This run uses the IHP SG13G2 PDK with a modified .lib file. The gates' delay, capacitance and power values were changed, so the results differ from those of the original IHP SG13G2. The other PDK files (.lef, .gds, wire RC) are unchanged.

===== config.mk =====
export PLATFORM = ihp-sg13g2
export DESIGN_NAME = instr_sequencer
export DESIGN_NICKNAME = d
export VERILOG_FILES = /design/src/rtl/pic_seq_pkg.sv /design/src/rtl/phase_gen.sv /design/src/rtl/instr_sequencer.sv
export SDC_FILE = /design/constraint.sdc
export NUM_CORES = 1
export LEC_CHECK = 0
export ABC_AREA = 1
export BUFFER_PORTS_ARGS = -buffer_cell sg13g2_buf_4
export CAP_MARGIN = 10
export CELL_PAD_IN_SITES_DETAIL_PLACEMENT = 0
export CELL_PAD_IN_SITES_GLOBAL_PLACEMENT = 1
export CORE_AREA = 22 22 85 88
export DETAILED_ROUTE_END_ITERATION = 16
export DIE_AREA = 0 0 107 110
export GPL_ROUTABILITY_DRIVEN = 0
export LIB_FILES = /design/modified/sg13g2_stdcell_typ_1p20V_25C.lib
export PLACE_DENSITY_LB_ADDON = 0.1
export SLEW_MARGIN = 20
export SYNTH_ARGS = -nofsm -noshare
export SYNTH_HDL_FRONTEND = slang
export SYNTH_SLANG_ARGS = --single-unit
export TNS_END_PERCENT = 10

===== constraint.sdc =====
create_clock -name master_clk -period 1.6 [get_ports master_clk]
set_input_delay 0.16 -clock master_clk [delete_from_list [all_inputs] [get_ports master_clk]]
set_output_delay 0.16 -clock master_clk [all_outputs]
set_load 0.01 [all_outputs]

===== src/rtl/pic_seq_pkg.sv =====
// rtl/pic_seq_pkg.sv - shared state and phase definitions for the PIC16F84 instruction sequencer
package pic_seq_pkg;

  // Instruction-cycle level state of the sequencer
  typedef enum logic [1:0] {
    ST_RESET = 2'd0,
    ST_EXEC  = 2'd1,
    ST_FLUSH = 2'd2,
    ST_HOLD  = 2'd3
  } seq_state_e;

  // Phase encodings inside one instruction cycle
  localparam logic [1:0] Q1 = 2'd0;
  localparam logic [1:0] Q2 = 2'd1;
  localparam logic [1:0] Q3 = 2'd2;
  localparam logic [1:0] Q4 = 2'd3;

endpackage


===== src/rtl/phase_gen.sv =====
// rtl/phase_gen.sv - 2-bit Q1..Q4 phase counter with freeze and registered one-hot decode
module phase_gen
  import pic_seq_pkg::*;
(
  input  logic       clk_i,
  input  logic       rst_ni,
  input  logic       freeze_i,
  output logic [1:0] phase_o,
  output logic [3:0] onehot_o
);

  logic [1:0] phase_q, phase_d;
  logic [3:0] onehot_q, onehot_d;

  // Advance the phase (wrapping Q4 -> Q1) unless frozen; decode ahead so strobes come from flops
  always_comb begin
    phase_d  = freeze_i ? phase_q : phase_q + 2'd1;
    onehot_d = 4'b0001 << phase_d;
  end

  // Phase and one-hot strobe registers; reset parks the counter at Q4 so the first edge lands on Q1
  always_ff @(posedge clk_i or negedge rst_ni) begin
    if (!rst_ni) begin
      phase_q  <= Q4;
      onehot_q <= 4'b1000;
    end else begin
      phase_q  <= phase_d;
      onehot_q <= onehot_d;
    end
  end

  assign phase_o  = phase_q;
  assign onehot_o = onehot_q;

endmodule


===== src/rtl/instr_sequencer.sv =====
// rtl/instr_sequencer.sv - single-clock Q1..Q4 instruction-cycle controller with flush and hold
module instr_sequencer
  import pic_seq_pkg::*;
(
  input  logic       master_clk,
  input  logic       reset_n,
  input  logic       is_branch,
  input  logic       writes_result,
  input  logic       dest_f,
  input  logic       skip_cond,
  input  logic       hold,
  output logic [1:0] phase,
  output logic       q1,
  output logic       q2,
  output logic       q3,
  output logic       q4,
  output logic       f_rd_en,
  output logic       alu_en,
  output logic       w_we,
  output logic       f_we,
  output logic       ir_load,
  output logic       pc_en,
  output logic       pc_load,
  output logic       exec_valid
);

  seq_state_e state_q, state_d;
  seq_state_e pend_q, pend_d;
  seq_state_e nxt_cyc;
  logic [1:0] phase_q;
  logic [3:0] onehot;
  logic       freeze;
  logic       active;
  logic       in_exec;

  // The phase freezes whenever the sequencer is (or stays) parked in HOLD
  assign freeze = (state_d == ST_HOLD);

  phase_gen u_phase_gen (
    .clk_i    (master_clk),
    .rst_ni   (reset_n),
    .freeze_i (freeze),
    .phase_o  (phase_q),
    .onehot_o (onehot)
  );

  // Next-cycle decision: a branch or skip forces one FLUSH cycle; hold at Q4 parks the decision
  always_comb begin
    nxt_cyc = ((state_q == ST_EXEC) && (is_branch || skip_cond)) ? ST_FLUSH : ST_EXEC;
    state_d = state_q;
    pend_d  = pend_q;
    case (state_q)
      ST_RESET: state_d = ST_FLUSH;
      ST_EXEC, ST_FLUSH: begin
        if (phase_q == Q4) begin
          if (hold) begin
            state_d = ST_HOLD;
            pend_d  = nxt_cyc;
          end else begin
            state_d = nxt_cyc;
          end
        end
      end
      ST_HOLD: begin
        if (!hold) state_d = pend_q;
      end
      default: state_d = ST_RESET;
    endcase
  end

  // State and latched post-hold state; async clear kills every enable immediately
  always_ff @(posedge master_clk or negedge reset_n) begin
    if (!reset_n) begin
      state_q <= ST_RESET;
      pend_q  <= ST_FLUSH;
    end else begin
      state_q <= state_d;
      pend_q  <= pend_d;
    end
  end

  assign active  = (state_q == ST_EXEC) || (state_q == ST_FLUSH);
  assign in_exec = (state_q == ST_EXEC);

  assign phase      = phase_q;
  assign q1         = onehot[0] & active;
  assign q2         = onehot[1] & active;
  assign q3         = onehot[2] & active;
  assign q4         = onehot[3] & active;
  assign f_rd_en    = q2 & in_exec;
  assign alu_en     = q3 & in_exec;
  assign w_we       = q4 & in_exec & writes_result & ~dest_f;
  assign f_we       = q4 & in_exec & writes_result & dest_f;
  assign pc_load    = q4 & in_exec & is_branch;
  assign ir_load    = q4;
  assign pc_en      = q4 & ~pc_load;
  assign exec_valid = in_exec;

endmodule


===== ihp-sg13g2_excerpts/config.mk =====
# Excerpt of ihp-sg13g2/config.mk
# The design's config.mk overrides what is set with ?=.
export DONT_USE_CELLS += \
sg13g2_lgcp_1 \
sg13g2_sighold \
sg13g2_slgcp_1 \
sg13g2_dfrbp_2
export IO_PLACER_V ?= Metal2
export IO_PLACER_H ?= Metal3
export MIN_ROUTING_LAYER    ?= Metal2
export MAX_ROUTING_LAYER    ?= Metal5

===== ihp-sg13g2_excerpts/tech.lef =====
# Excerpt of ihp-sg13g2/lef/sg13g2_tech.lef
LAYER Metal2
  TYPE ROUTING ;
  DIRECTION VERTICAL ;
  PITCH 0.48 ;
  WIDTH 0.20 ;
END Metal2
LAYER Metal3
  TYPE ROUTING ;
  DIRECTION HORIZONTAL ;
  PITCH 0.42 ;
  WIDTH 0.20 ;
END Metal3
LAYER Metal4
  TYPE ROUTING ;
  DIRECTION VERTICAL ;
  PITCH 0.48 ;
  WIDTH 0.20 ;
END Metal4
LAYER Metal5
  TYPE ROUTING ;
  DIRECTION HORIZONTAL ;
  PITCH 0.42 ;
  WIDTH 0.20 ;
END Metal5
# Excerpt of ihp-sg13g2/lef/sg13g2_stdcell.lef
SITE CoreSite
  CLASS CORE ;
  SIZE 0.48 BY 3.78 ;
END CoreSite

===== ihp-sg13g2_excerpts/setRC.tcl =====
# Excerpt of ihp-sg13g2/setRC.tcl
# Resistance in kohm and capacitance in pF, per um of wire. Final timing uses extracted values instead.
set_layer_rc -layer Metal2 -resistance 2.53519E-03 -capacitance 1.69121E-04
set_layer_rc -layer Metal3 -resistance 1.54329E-03 -capacitance 1.82832E-04
set_layer_rc -layer Metal4 -resistance 6.31424E-04 -capacitance 1.66454E-04
set_layer_rc -layer Metal5 -resistance 6.84051E-04 -capacitance 8.57431E-05
set_wire_rc -signal -resistance 2.07259E-03 -capacitance 1.73072E-04
set_wire_rc -clock -resistance 2.48603E-03 -capacitance 1.44812E-04

===== ihp-sg13g2_excerpts/modified/cells.lib =====
/* Modified .lib (not the original IHP SG13G2 values) */
/* An excerpt, not the whole library; the values are the modified ones that the flow read. It holds,
   for a selection of cell families, the type with the most instances after synthesis (run 1). Some
   cells of the worst setup path after layout (run 1) are included. Some of that path's arcs have
   their delay table, with only the index points near the path's slews and loads. The other tables
   are samples, cut to their first index points. Other cells, attributes and tables are omitted. */
/* /design/modified/sg13g2_stdcell_typ_1p20V_25C.lib (modified) */
library (sg13g2_stdcell_typ_1p20V_25C) {
  delay_model : table_lookup;
  capacitive_load_unit (1,pf);
  leakage_power_unit : "1pW";
  time_unit : "1ns";
  voltage_unit : "1V";
  input_threshold_pct_fall : 50;
  input_threshold_pct_rise : 50;
  nom_voltage : 1.2;
  output_threshold_pct_fall : 50;
  output_threshold_pct_rise : 50;
  slew_lower_threshold_pct_fall : 20;
  slew_lower_threshold_pct_rise : 20;
  slew_upper_threshold_pct_fall : 80;
  slew_upper_threshold_pct_rise : 80;
  power_lut_template (POWER_7x7ds1) {
    variable_1 : input_transition_time;
    variable_2 : total_output_net_capacitance;
  }
  lu_table_template (TIMING_DELAY_7x7ds1) {
    variable_1 : input_net_transition;
    variable_2 : total_output_net_capacitance;
  }
  power_lut_template (passive_POWER_7x1ds1) {
    variable_1 : input_transition_time;
  }
  cell (sg13g2_a21oi_1) {
    area : 9.072;
    cell_leakage_power : 44.646;
    pin (Y) {
      direction : "output";
      function : "!((A1*A2)+B1)";
      max_capacitance : 0.3;
      timing () {
        related_pin : "A1";
        timing_sense : negative_unate;
        timing_type : combinational;
        cell_rise (TIMING_DELAY_7x7ds1) {
          index_1 ("0.0186, 0.0966");
          index_2 ("0.001, 0.0234");
          values ( \
            "0.0516012, 0.196573", \
            "0.0799126, 0.232278" \
          );
        }
      }
    }
    pin (A1) {
      direction : "input";
      capacitance : 0.00217002;
    }
    pin (A2) {
      direction : "input";
      capacitance : 0.00219563;
    }
    pin (B1) {
      direction : "input";
      capacitance : 0.00207237;
    }
  }
  cell (sg13g2_buf_1) {
    area : 7.2576;
    cell_leakage_power : 63.9839;
    pin (X) {
      direction : "output";
      function : "A";
      max_capacitance : 0.3;
    }
    pin (A) {
      direction : "input";
      capacitance : 0.00149384;
    }
  }
  cell (sg13g2_buf_4) {
    area : 14.5152;
    pin (X) {
      direction : "output";
      function : "A";
      max_capacitance : 1.2;
      timing () {
        related_pin : "A";
        timing_sense : positive_unate;
        timing_type : combinational;
        cell_rise (TIMING_DELAY_7x7ds1) {
          index_1 ("0.0186, 0.0966");
          index_2 ("0.001, 0.0936");
          values ( \
            "0.0885784, 0.18309", \
            "0.140703, 0.236693" \
          );
        }
      }
    }
    pin (A) {
      direction : "input";
      capacitance : 0.00244342;
    }
  }
  cell (sg13g2_dfrbpq_1) {
    area : 48.9888;
    cell_leakage_power : 377.782;
    pin (Q) {
      direction : "output";
      function : "IQ";
      max_capacitance : 0.3;
      timing () {
        related_pin : "CLK";
        timing_sense : non_unate;
        timing_type : rising_edge;
        cell_rise (TIMING_DELAY_7x7ds1) {
          index_1 ("0.0186, 0.0966");
          index_2 ("0.001, 0.0234, 0.039");
          values ( \
            "0.112545, 0.15952, 0.190708", \
            "0.139596, 0.186985, 0.218256" \
          );
        }
      }
    }
    pin (CLK) {
      direction : "input";
      capacitance : 0.0026035;
      internal_power () {
        rise_power (passive_POWER_7x1ds1) {
          index_1 ("0.0186, 0.0966");
          values ( \
            "0.0128143, 0.0123662" \
          );
        }
      }
    }
    pin (D) {
      direction : "input";
      capacitance : 0.00133444;
    }
    pin (RESET_B) {
      direction : "input";
      capacitance : 0.00478146;
    }
    ff (IQ,IQN) {
      clear : "RESET_B'";
      clocked_on : "CLK";
      next_state : "D";
    }
  }
  cell (sg13g2_inv_1) {
    area : 5.4432;
    cell_leakage_power : 39.062;
    pin (Y) {
      direction : "output";
      function : "!(A)";
      max_capacitance : 0.3;
      timing () {
        related_pin : "A";
        timing_sense : negative_unate;
        timing_type : combinational;
        cell_fall (TIMING_DELAY_7x7ds1) {
          index_1 ("0.0186, 0.0966");
          index_2 ("0.001, 0.0234, 0.039");
          values ( \
            "0.0178954, 0.0649334, 0.0959472", \
            "0.0357158, 0.106065, 0.139934" \
          );
        }
      }
      internal_power () {
        related_pin : "A";
        rise_power (POWER_7x7ds1) {
          index_1 ("0.0186, 0.0966, 0.174");
          index_2 ("0.001, 0.0234, 0.039");
          values ( \
            "0.00238384, 0.00306547, 0.0030561", \
            "0.00238313, 0.00268603, 0.00280639", \
            "0.0026712, 0.00259859, 0.00267129" \
          );
        }
      }
    }
    pin (A) {
      direction : "input";
      capacitance : 0.00212191;
    }
  }
  cell (sg13g2_inv_4) {
    area : 10.8864;
    pin (Y) {
      direction : "output";
      function : "!(A)";
      max_capacitance : 1.2;
      timing () {
        related_pin : "A";
        timing_sense : negative_unate;
        timing_type : combinational;
        cell_fall (TIMING_DELAY_7x7ds1) {
          index_1 ("0.0186, 0.0966");
          index_2 ("0.001, 0.0936");
          values ( \
            "0.0146381, 0.0649029", \
            "0.0287823, 0.105909" \
          );
        }
      }
    }
    pin (A) {
      direction : "input";
      capacitance : 0.00830361;
    }
  }
  cell (sg13g2_nand2_1) {
    area : 7.2576;
    cell_leakage_power : 58.4968;
    pin (Y) {
      direction : "output";
      function : "!(A*B)";
      max_capacitance : 0.3;
      timing () {
        related_pin : "A";
        timing_sense : negative_unate;
        timing_type : combinational;
        cell_rise (TIMING_DELAY_7x7ds1) {
          index_1 ("0.0186, 0.0966");
          index_2 ("0.001, 0.0234");
          values ( \
            "0.0261257, 0.0998893", \
            "0.0502614, 0.14894" \
          );
        }
      }
    }
    pin (A) {
      direction : "input";
      capacitance : 0.00210673;
    }
    pin (B) {
      direction : "input";
      capacitance : 0.00217403;
    }
  }
  cell (sg13g2_nor2_1) {
    area : 7.2576;
    cell_leakage_power : 34.8279;
    pin (Y) {
      direction : "output";
      function : "!(A+B)";
      max_capacitance : 0.3;
      timing () {
        related_pin : "B";
        timing_sense : negative_unate;
        timing_type : combinational;
        cell_rise (TIMING_DELAY_7x7ds1) {
          index_1 ("0.0186, 0.0966, 0.174");
          index_2 ("0.001, 0.0234");
          values ( \
            "0.028355, 0.134307", \
            "0.0466546, 0.16255", \
            "0.0565394, 0.189159" \
          );
        }
      }
      internal_power () {
        related_pin : "B";
        rise_power (POWER_7x7ds1) {
          index_1 ("0.0186, 0.0966");
          index_2 ("0.001, 0.0234, 0.039");
          values ( \
            "0.00212556, 0.00252312, 0.00252551", \
            "0.00204618, 0.0022821, 0.0023159" \
          );
        }
      }
    }
    pin (A) {
      direction : "input";
      capacitance : 0.0022501;
    }
    pin (B) {
      direction : "input";
      capacitance : 0.0021601;
    }
  }
  cell (sg13g2_nor2_2) {
    area : 10.8864;
    pin (Y) {
      direction : "output";
      function : "!(A+B)";
      max_capacitance : 0.3;
      timing () {
        related_pin : "B";
        timing_sense : negative_unate;
        timing_type : combinational;
        cell_rise (TIMING_DELAY_7x7ds1) {
          index_1 ("0.0186, 0.0966");
          index_2 ("0.001, 0.0234, 0.039");
          values ( \
            "0.0248487, 0.0794538, 0.11598", \
            "0.0412679, 0.106594, 0.14394" \
          );
        }
      }
    }
    pin (A) {
      direction : "input";
      capacitance : 0.00429446;
    }
    pin (B) {
      direction : "input";
      capacitance : 0.0041472;
    }
  }
  cell (sg13g2_xnor2_1) {
    area : 14.5152;
    cell_leakage_power : 163.604;
    pin (Y) {
      direction : "output";
      function : "!(A^B)";
      max_capacitance : 0.3;
      timing () {
        related_pin : "A";
        timing_sense : non_unate;
        timing_type : combinational;
        cell_rise (TIMING_DELAY_7x7ds1) {
          index_1 ("0.0186, 0.0966");
          index_2 ("0.001, 0.0234, 0.039");
          values ( \
            "0.0391652, 0.134219, 0.19897", \
            "0.0589952, 0.15738, 0.222393" \
          );
        }
      }
    }
    pin (A) {
      direction : "input";
      capacitance : 0.00399147;
    }
    pin (B) {
      direction : "input";
      capacitance : 0.0036127;
    }
  }
}

(results with the modified .lib)
### Cells and area after synthesis (run 1), for the excerpt's cell types

Instances and area:

| cell type | count | total area (sq um) |
|---|---|---|
| inv_1 | 16 | 87.1 |
| nor2_1 | 13 | 94.3 |
| dfrbpq_1 | 10 | 489.9 |
| nand2_1 | 5 | 36.3 |
| xnor2_1 | 3 | 43.5 |
| nor2_2 | 3 | 32.7 |
| inv_4 | 2 | 21.8 |
| a21oi_1 | 2 | 18.1 |
| buf_1 | 1 | 7.3 |
| other types (7) | 16 | 159.7 |
| total | 71 | 990.7 |

### Cell delays on the worst setup path of the routed design (run 1)

Loads are pin plus wire capacitance. Wire resistance can move a delay away from a plain table lookup.

| launch | value |
|---|---|
| path kind | reg2out |
| launch clock arrival | 0.1910 ns |

Arc by arc:

| cell type | arc | edge in and out | input wire delay (ns) | input slew (ns) | output load (pF) | arc delay (ns) |
|---|---|---|---|---|---|---|
| dfrbpq_1 | CLK->Q | rise->rise | 0.0000 | 0.0680 | 0.0118 | 0.1523 |
| inv_4 | A->Y | rise->fall | 0.0001 | 0.0409 | 0.0114 | 0.0252 |
| nor2_2 | B->Y | fall->rise | 0.0001 | 0.0164 | 0.0210 | 0.0728 |
| inv_4 | A->Y | rise->fall | 0.0003 | 0.0814 | 0.0263 | 0.0455 |
| nand2_1 | A->Y | fall->rise | 0.0004 | 0.0322 | 0.0065 | 0.0496 |
| inv_1 | A->Y | rise->fall | 0.0000 | 0.0509 | 0.0164 | 0.0640 |
| nor2_1 | B->Y | fall->rise | 0.0002 | 0.0555 | 0.0076 | 0.0694 |
| buf_4 | A->X | rise->rise | 0.0000 | 0.0663 | 0.0138 | 0.1337 |

| end of the path | value |
|---|---|
| arrival time | 0.8048 ns |
| data required time | 1.4400 ns |
| path slack | 0.6352 ns |

(results with the modified .lib)
==> impl_metrics.tcl, run 1 <==
set metrics [dict create \
    drc 0 \
    worst_slew_pin_slew_ps 272 \
    clock_latency_ps 190 \
    metal2_length_microns 1030 \
    yosysMostFrequentCell "inv_1" \
    busiest_layer "Metal2" \
    finalClockSkew_ps 2.66 \
    drtPass1Iterations 3 \
    start_kind "flip-flop" \
    synth_compound_area_frac 0.0183 \
    post-cts-setup-buffers 0 \
    power.leakage_nw 117 \
    grt.metal2_usage 0.0596 \
    path_clk_slew_ps 70 \
    dieArea_sq_um 11800 \
    cts_made_buffers 3 \
    rows 17 \
    ir_drop_mv 12.5 \
    htreeDepth 1 \
    fmax_mhz 1040 \
    syn_area_sq_um 991 \
    drtIter0Drc 7 \
    synth_comb_area_leader "simple AND/OR/NAND/NOR gates" \
    portBuffers 20 \
    wirelength_microns 1890 \
    syn_area_per_cell_sq_um 14.0 \
    relSlewSlack 0.891 \
    drv_fanout 0 \
    final.min_clock_period_ps 965 \
    r2r_cells 9 \
    crit_slowest_cell "dfrbpq_1" \
    finish.utilization 0.324 \
    metal4_usage 0 \
    synth_top_flop_cell "dfrbpq_1" \
    rr_startpoint "state_q[0]" \
    yosys.area.top_type_share 0.495 \
    synthDistinctLibCells 16 \
    crit_required_ps 1440 \
    critPathBufInv 4 \
    slew_violations 0 \
    taps 0 \
    ys_warn_count 1 \
    cts-hold-fix-buffers 0 \
    synth_xor_area_frac 0.0440 \
    status "finished, final reports clean" \
    grt_usage 0.0245 \
    synthSimpleGateAreaFrac 0.319 \
    io_pins 21 \
    regToRegSetupSlack_ps 790 \
    grt_pass1_wl_microns 3020 \
    synthMuxAreaShare 0 \
    p_per_area_nw_per_um2 911 \
    synth_nets 78 \
    power.total_mw 1.19 \
    critPathMaxFanout 7 \
    crit_chain "inv_4, nor2_2, inv_4, nand2_1, inv_1, nor2_1, buf_4" \
    antenna_found_initial 0 \
    synth-seq-cells 10 \
    fp.coreArea_sq_um 4040 \
    cts.repair.resized 0 \
    cts_root_buf "buf_2" \
    final_hold_viol_count 0 \
    clockBufferDepth 2 \
    crit_path_end_kind "primary output" \
    initial_core_util 0.245 \
    arrival_ps 800 \
    timing.hold.ws_ps 133 \
    synth_cells 71 \
    synth-seq-area-share 0.495 \
    max_stage_delay_ps 150 \
    vias 468 \
    num_antenna_cells 0 \
    tritoncts "built" \
    rr_endpoint "u_phase_gen.onehot_o[2]" \
    wl_metal3_microns 863 \
    tns_ps 0 \
    die-width_microns 107 \
    drive_above_1_share 0.330 \
    wire_per_inst_microns 20.1 \
    via_per_inst 4.98 \
    grt_max_degree 9 \
    crit_top_cell "inv_4" \
    period_share 0.603 \
    critical_path.top_delay_family "buffers and inverters" \
    synth_commonest_cells "16 x inv_1, 13 x nor2_1, 10 x dfrbpq_1" \
    detail-route-antenna-nets 0 \
    syn_to_final_growth_pct 32.1 \
    path_class "reg -> out" \
    dp_hpwl_microns 1630 \
    clock-sinks 10 \
    min_path_type "in -> async" \
    dr_wl_metal4_microns 0 \
    first_global_vias 522 \
    maxCapViolations 0 \
    nNetsFinal 103 \
    die_y_microns 110 \
    synth_largest_area_cell "dfrbpq_1" \
    rsz0062_at_grt "false" \
    setup_viol 0 \
    grt_use_metal3 0.0404 \
    yosys-top-cells-area "dfrbpq_1 49%, nor2_1 9.5%, inv_1 8.8%" \
    grt_overflow_total 0 \
]
[how the worst max path moves through the flow]
stage,end,slack (ps),cells past startpoint,start
finish,q4,640,7,state_q[0]
global route,pc_en,530,7,state_q[0]
CTS,pc_en,620,7,state_q[0]
detailed placement,u_phase_gen.onehot_o[2],740,10,is_branch
global placement,u_phase_gen.onehot_o[2],750,10,is_branch
floorplan,q4,870,7,state_q[0]
[placed cells by master, fill, tap and decap left out, types with 2 or more instances in the layout]
cell,n
a21oi_1,2
buf_2,3
buf_4,20
dfrbpq_1,10
inv_1,16
inv_4,2
nand2_1,5
nor2_1,13
nor2_2,3
nor2b_1,5
nor3_1,5
nor4_1,2
xnor2_1,3
[layout make-up]
class	count	area, sq um
clock buffers	3	27.2
fillers	291	2730
inverters	19	116
multi-input cells	41	377
flip-flops and latches	10	490
repair buffers	21	298
[state kept, by name (all words and copies together) (netlist names)]
register / cells
state_q: 2
u_phase_gen.phase_o: 2
u_phase_gen.onehot_o: 4
pend_q: 2
[cells by family after synthesis]
group                  Yosys count
buffers and inverters           20
AO/OA/AOI/OAI                    2
XOR/XNOR                         3
flip-flops                      10
AND/OR/NAND/NOR                 36
[per-stage QoR]
step | setup slack (ps) | cell area [sq um] | instances
after floorplan | 870 | 991 | 71
after global placement | 747 | 1280 | 91
after detailed placement | 735 | 1280 | 91
after CTS | 616 | 1310 | 94
after global routing | 531 | 1310 | 94
final | 635 | 1310 | 94
[routing by layer]
layer	up-vias	share of wire
Metal1	265	-
Metal2	203	0.54
Metal3	0	0.46
Metal4	0	0
Metal5	-	0
[report_power, final]
group	total, mW	internal, mW	switching (mW)
logic	0.477	0.276	0.200
clock network	0.0957	0.0505	0.0451
registers	0.619	0.587	0.0320
Note: power is estimated with default switching activity, not from simulation.
==> run 2, diff against run 1 <==
==> constraint.sdc (replaced) <==
create_clock -name master_clk -period 1 [get_ports master_clk]
set_input_delay 0.1 -clock master_clk [delete_from_list [all_inputs] [get_ports master_clk]]
set_output_delay 0.1 -clock master_clk [all_outputs]
set_load 0.01 [all_outputs]
(results with the modified .lib)
==> run 2 against run 1 <==
Final cell count stayed put. Wire length down 2.9%. Clock-buffer cell count unchanged. Power grew 60%. Critical path type unchanged. Critical endpoint is now pc_en. Largest power group unchanged.
==> impl_metrics.tcl, run 2 (same netlist as run 1, synthesis figures left out) <==
set metrics [dict create \
    die_y_microns 110 \
    first_global_vias 497 \
    crit_top_cell "inv_4" \
    layout_commonest_cell "buf_4" \
    clock-sinks 10 \
    largest_register_ffs 4 \
    start_kind "flip-flop" \
    htreeDepth 1 \
    top_layer_used "Metal3" \
    metal2_length_microns 965 \
    taps 0 \
    period_share 0.887 \
    status "finished, final reports clean" \
    finish.utilization 0.324 \
    initial_core_util 0.245 \
    via_per_inst 4.91 \
    critical_path.top_delay_family "buffers and inverters" \
    wirelength_microns 1840 \
    path_class "reg -> out" \
    drv_fanout 0 \
    drtIter0Drc 24 \
    path_clk_slew_ps 70 \
    max_stage_delay_ps 150 \
    fp.coreArea_sq_um 4040 \
    rsz0062_at_grt "false" \
    setup_slack_ps 113 \
    dieArea_sq_um 11800 \
    grt_pass1_wl_microns 3020 \
    grt_max_degree 8 \
    crit_chain "inv_4, nor2_2, inv_4, nand2_1, inv_2, nor3_1, buf_4" \
    post-cts-setup-buffers 0 \
    cts_root_buf "buf_2" \
    rows 17 \
    ir_drop_mv 18.2 \
    dp_hpwl_microns 1620 \
    crit_path_end_kind "primary output" \
    portBuffers 20 \
    maxCapViolations 0 \
    clockBufferDepth 2 \
    wire_per_inst_microns 19.5 \
    grt_usage 0.0245 \
    num_antenna_cells 0 \
    grt_overflow_total 0 \
    slew_violations 0 \
    critPathBufInv 4 \
    dp_slack_ps 209 \
    tritoncts "built" \
    syn_to_final_growth_pct 32.2 \
    fin_area_sq_um 1310 \
    worst_slew_pin_slew_ps 226 \
    drive_above_1_share 0.340 \
    io_pins 21 \
    relSlewSlack 0.910 \
    dr_wl_metal4_microns 0 \
    crit_slowest_cell "dfrbpq_1" \
    dp.cells 91 \
    drc 0 \
    min_path_type "in -> async" \
    fmax_mhz 1130 \
    wl_metal3_microns 871 \
    detail-route-antenna-nets 0 \
    clock_latency_ps 190 \
    final_hold_viol_count 0 \
    placed_area_sq_um 1280 \
    setup_viol 0 \
    tns_ps 0 \
    final_cell_mix "20 x buf_4, 15 x inv_1, 13 x nor2_1, 10 x dfrbpq_1" \
    cts_made_buffers 3 \
    arrival_ps 790 \
    finalClockSkew_ps 6.75 \
    power.total_mw 1.91 \
    vias 462 \
    drtPass1Iterations 2 \
    timing.hold.ws_ps 88.4 \
    power.leakage_nw 119 \
    antenna_found_initial 0 \
    nNetsFinal 103 \
    final.min_clock_period_ps 887 \
    fin_cells 94 \
    die-width_microns 107 \
    crit_required_ps 900 \
    p_per_area_nw_per_um2 1460 \
    critPathMaxFanout 7 \
]
## run 2: cell types whose count changed in the layout (fill, tap and decap cells not counted)
cell,change
inv_1,-1
inv_2,+1
## run 2: worst paths after layout
check | to | cells past startpoint | slack (ps) | start
max | pc_en | 7 | 110 | state_q[0]
min | u_phase_gen.onehot_o[1] | 1 | 90 | reset_n
max reg2reg | u_phase_gen.onehot_o[0] | 9 | 190 | state_q[0]
min reg2reg | pend_q[0] | 2 | 240 | pend_q[0]
max in group asynchronous | u_phase_gen.onehot_o[3] | 2 | 630 | reset_n
min in group master_clk | state_q[0] | 5 | 160 | hold
## run 2: timing repair
| action | in CTS | in global routing |
|---|---|---|
| hold buffers | 0 | 0 |
| setup endpoints to repair | 0 | 3 |
| resized for setup | 0 | 1 |
## run 2: layout make-up
cell class                 instances  area (sq um)
fill                             278          2730
sequential                        10           490
inverter                          19           118
multi-input combinational         41           377
clock buffer                       3          27.2
timing repair buffer              21           298
## run 2: where the power goes
part	switching (mW)	internal, mW
Sequential	0.0558	0.941
Combinational	0.321	0.444
Clock	0.0655	0.0805
Total	0.442	1.47
## run 2: layer usage
layer	up-vias	global-route usage
Metal1	265	-
Metal2	197	0.0600
Metal3	0	0.0401
Metal4	0	0
Metal5	-	0
==> run 3, diff against run 2 <==
--- a/config.mk
+++ b/config.mk
@@ -6,7 +6,7 @@
 export NUM_CORES = 1
 export LEC_CHECK = 0
 export ABC_AREA = 1
-export BUFFER_PORTS_ARGS = -buffer_cell sg13g2_buf_4
+export BUFFER_PORTS_ARGS = -buffer_cell sg13g2_buf_2
 export CAP_MARGIN = 10
 export CELL_PAD_IN_SITES_DETAIL_PLACEMENT = 0
 export CELL_PAD_IN_SITES_GLOBAL_PLACEMENT = 1
@@ -16,7 +16,7 @@
 export GPL_ROUTABILITY_DRIVEN = 0
 export LIB_FILES = /design/modified/sg13g2_stdcell_typ_1p20V_25C.lib
 export PLACE_DENSITY_LB_ADDON = 0.1
-export SLEW_MARGIN = 20
+export REMOVE_ABC_BUFFERS = 1
 export SYNTH_ARGS = -nofsm -noshare
 export SYNTH_HDL_FRONTEND = slang
 export SYNTH_SLANG_ARGS = --single-unit
(results with the modified .lib)
==> run 3 against run 2 <==
Clock power hardly changed. Clock-buffer cell count unchanged. Sequential share of layout area up 3.5 points. Non-clock buffer count unchanged. Global-route usage shrank 0.28 points. Critical path type unchanged. Critical endpoint unchanged. Highest routed layer is now Metal4.
==> impl_metrics.tcl, run 3 (same netlist as run 1, synthesis figures left out) <==
set metrics [dict create \
    taps 0 \
    first_global_vias 451 \
    metal2_length_microns 1000 \
    grt_usage 0.0217 \
    cts_root_buf "buf_2" \
    critPathBufInv 4 \
    drc 0 \
    drtIter0Drc 38 \
    final_cell_mix "23 x buf_2, 16 x inv_1, 13 x nor2_1, 10 x dfrbpq_1" \
    portBuffers 20 \
    via_per_inst 4.87 \
    syn_to_final_growth_pct 21.1 \
    min_path_type "in -> async" \
    layout_commonest_cell "buf_2" \
    crit_chain "inv_4, nor2_2, inv_4, nand2_1, inv_1, nor3_1, buf_2" \
    relSlewSlack 0.948 \
    die-width_microns 107 \
    arrival_ps 790 \
    grt_pass1_wl_microns 2710 \
    nNetsFinal 103 \
    dp_hpwl_microns 1580 \
    crit_slowest_cell "dfrbpq_1" \
    wirelength_microns 1790 \
    tns_ps 0 \
    drive_above_1_share 0.330 \
    rows 17 \
    final.min_clock_period_ps 889 \
    critical_path.top_delay_family "buffers and inverters" \
    final_hold_viol_count 0 \
    vias 458 \
    dieArea_sq_um 11800 \
    initial_core_util 0.245 \
    crit_required_ps 900 \
    post-cts-setup-buffers 0 \
    slew_violations 0 \
    start_kind "flip-flop" \
    htreeDepth 1 \
    path_class "reg -> out" \
    fmax_mhz 1120 \
    p_per_area_nw_per_um2 1500 \
    setup_viol 0 \
    clock_latency_ps 180 \
    power.total_mw 1.80 \
    crit_path_end_kind "primary output" \
    status "finished, final reports clean" \
    max_stage_delay_ps 150 \
    drtPass1Iterations 3 \
    wire_per_inst_microns 19.1 \
    critPathMaxFanout 7 \
    finish.utilization 0.297 \
    grt_overflow_total 0 \
    ir_drop_mv 15.7 \
    path_clk_slew_ps 60 \
    antenna_found_initial 0 \
    die_y_microns 110 \
    clockBufferDepth 2 \
    power.leakage_nw 122 \
    drv_fanout 0 \
    period_share 0.889 \
    fp.coreArea_sq_um 4040 \
    clock-sinks 10 \
    tritoncts "built" \
    wl_metal3_microns 780 \
    cts-hold-fix-buffers 0 \
    crit_top_cell "inv_4" \
    dr_wl_metal4_microns 9 \
    maxCapViolations 0 \
    worst_slew_pin_slew_ps 130 \
    io_pins 21 \
    largest_register_ffs 4 \
    rsz0062_at_grt "false" \
    cts_made_buffers 3 \
    cts.repair.resized 0 \
    num_antenna_cells 0 \
    grt_max_degree 9 \
    detail-route-antenna-nets 0 \
    finalClockSkew_ps 0.823 \
]
==> run 3: cell types whose count changed in the layout (fill, tap and decap cells not counted) <==
cell,delta
buf_2,+20
buf_4,-20
inv_1,+1
inv_2,-1
==> run 3: per-stage QoR <==
step | hold WS (ps) | instance area (sq um) | worst slack, ps | std cells
after floorplan | 170 | 983 | 298 | 70
after detailed placement | 230 | 1170 | 227 | 91
after global placement | 228 | 1170 | 225 | 91
after CTS | 158 | 1200 | 87.8 | 94
final | 156 | 1200 | 111 | 94
after global routing | 155 | 1200 | 12.0 | 94
==> run 3: path summary, 6_finish.rpt <==
| path | start | to | slack [ps] | depth (start not counted) |
|---|---|---|---|---|
| max in group asynchronous | reset_n | state_q[0] | 670 | 2 |
| min | reset_n | state_q[1] | 160 | 1 |
| max | state_q[0] | pc_en | 110 | 7 |
| min reg2reg | u_phase_gen.phase_o[1] | u_phase_gen.onehot_o[0] | 240 | 2 |
| min in group master_clk | hold | state_q[0] | 160 | 5 |
| max reg2reg | state_q[0] | u_phase_gen.onehot_o[2] | 220 | 9 |
==> run 3: layer usage <==
layer | share of wire | track usage
Metal3 | 0.43 | 0.0306
Metal5 | 0 | 0
Metal4 | 0.0050 | 0
Metal2 | 0.56 | 0.0596
==> run 3: final cells by class <==
type / instances / area (sq um)
Clock buffer: 3 / 27.2
Fill cell: 284 / 2840
Inverter: 19 / 116
Multi-Input combinational cell: 41 / 377
Sequential cell: 10 / 490
Timing Repair Buffer: 21 / 189
==> run 3: where the power goes <==
| group | switching [mW] | internal [mW] |
|---|---|---|
| Sequential | 0.0541 | 0.941 |
| Combinational | 0.311 | 0.353 |
| Clock | 0.0655 | 0.0805 |
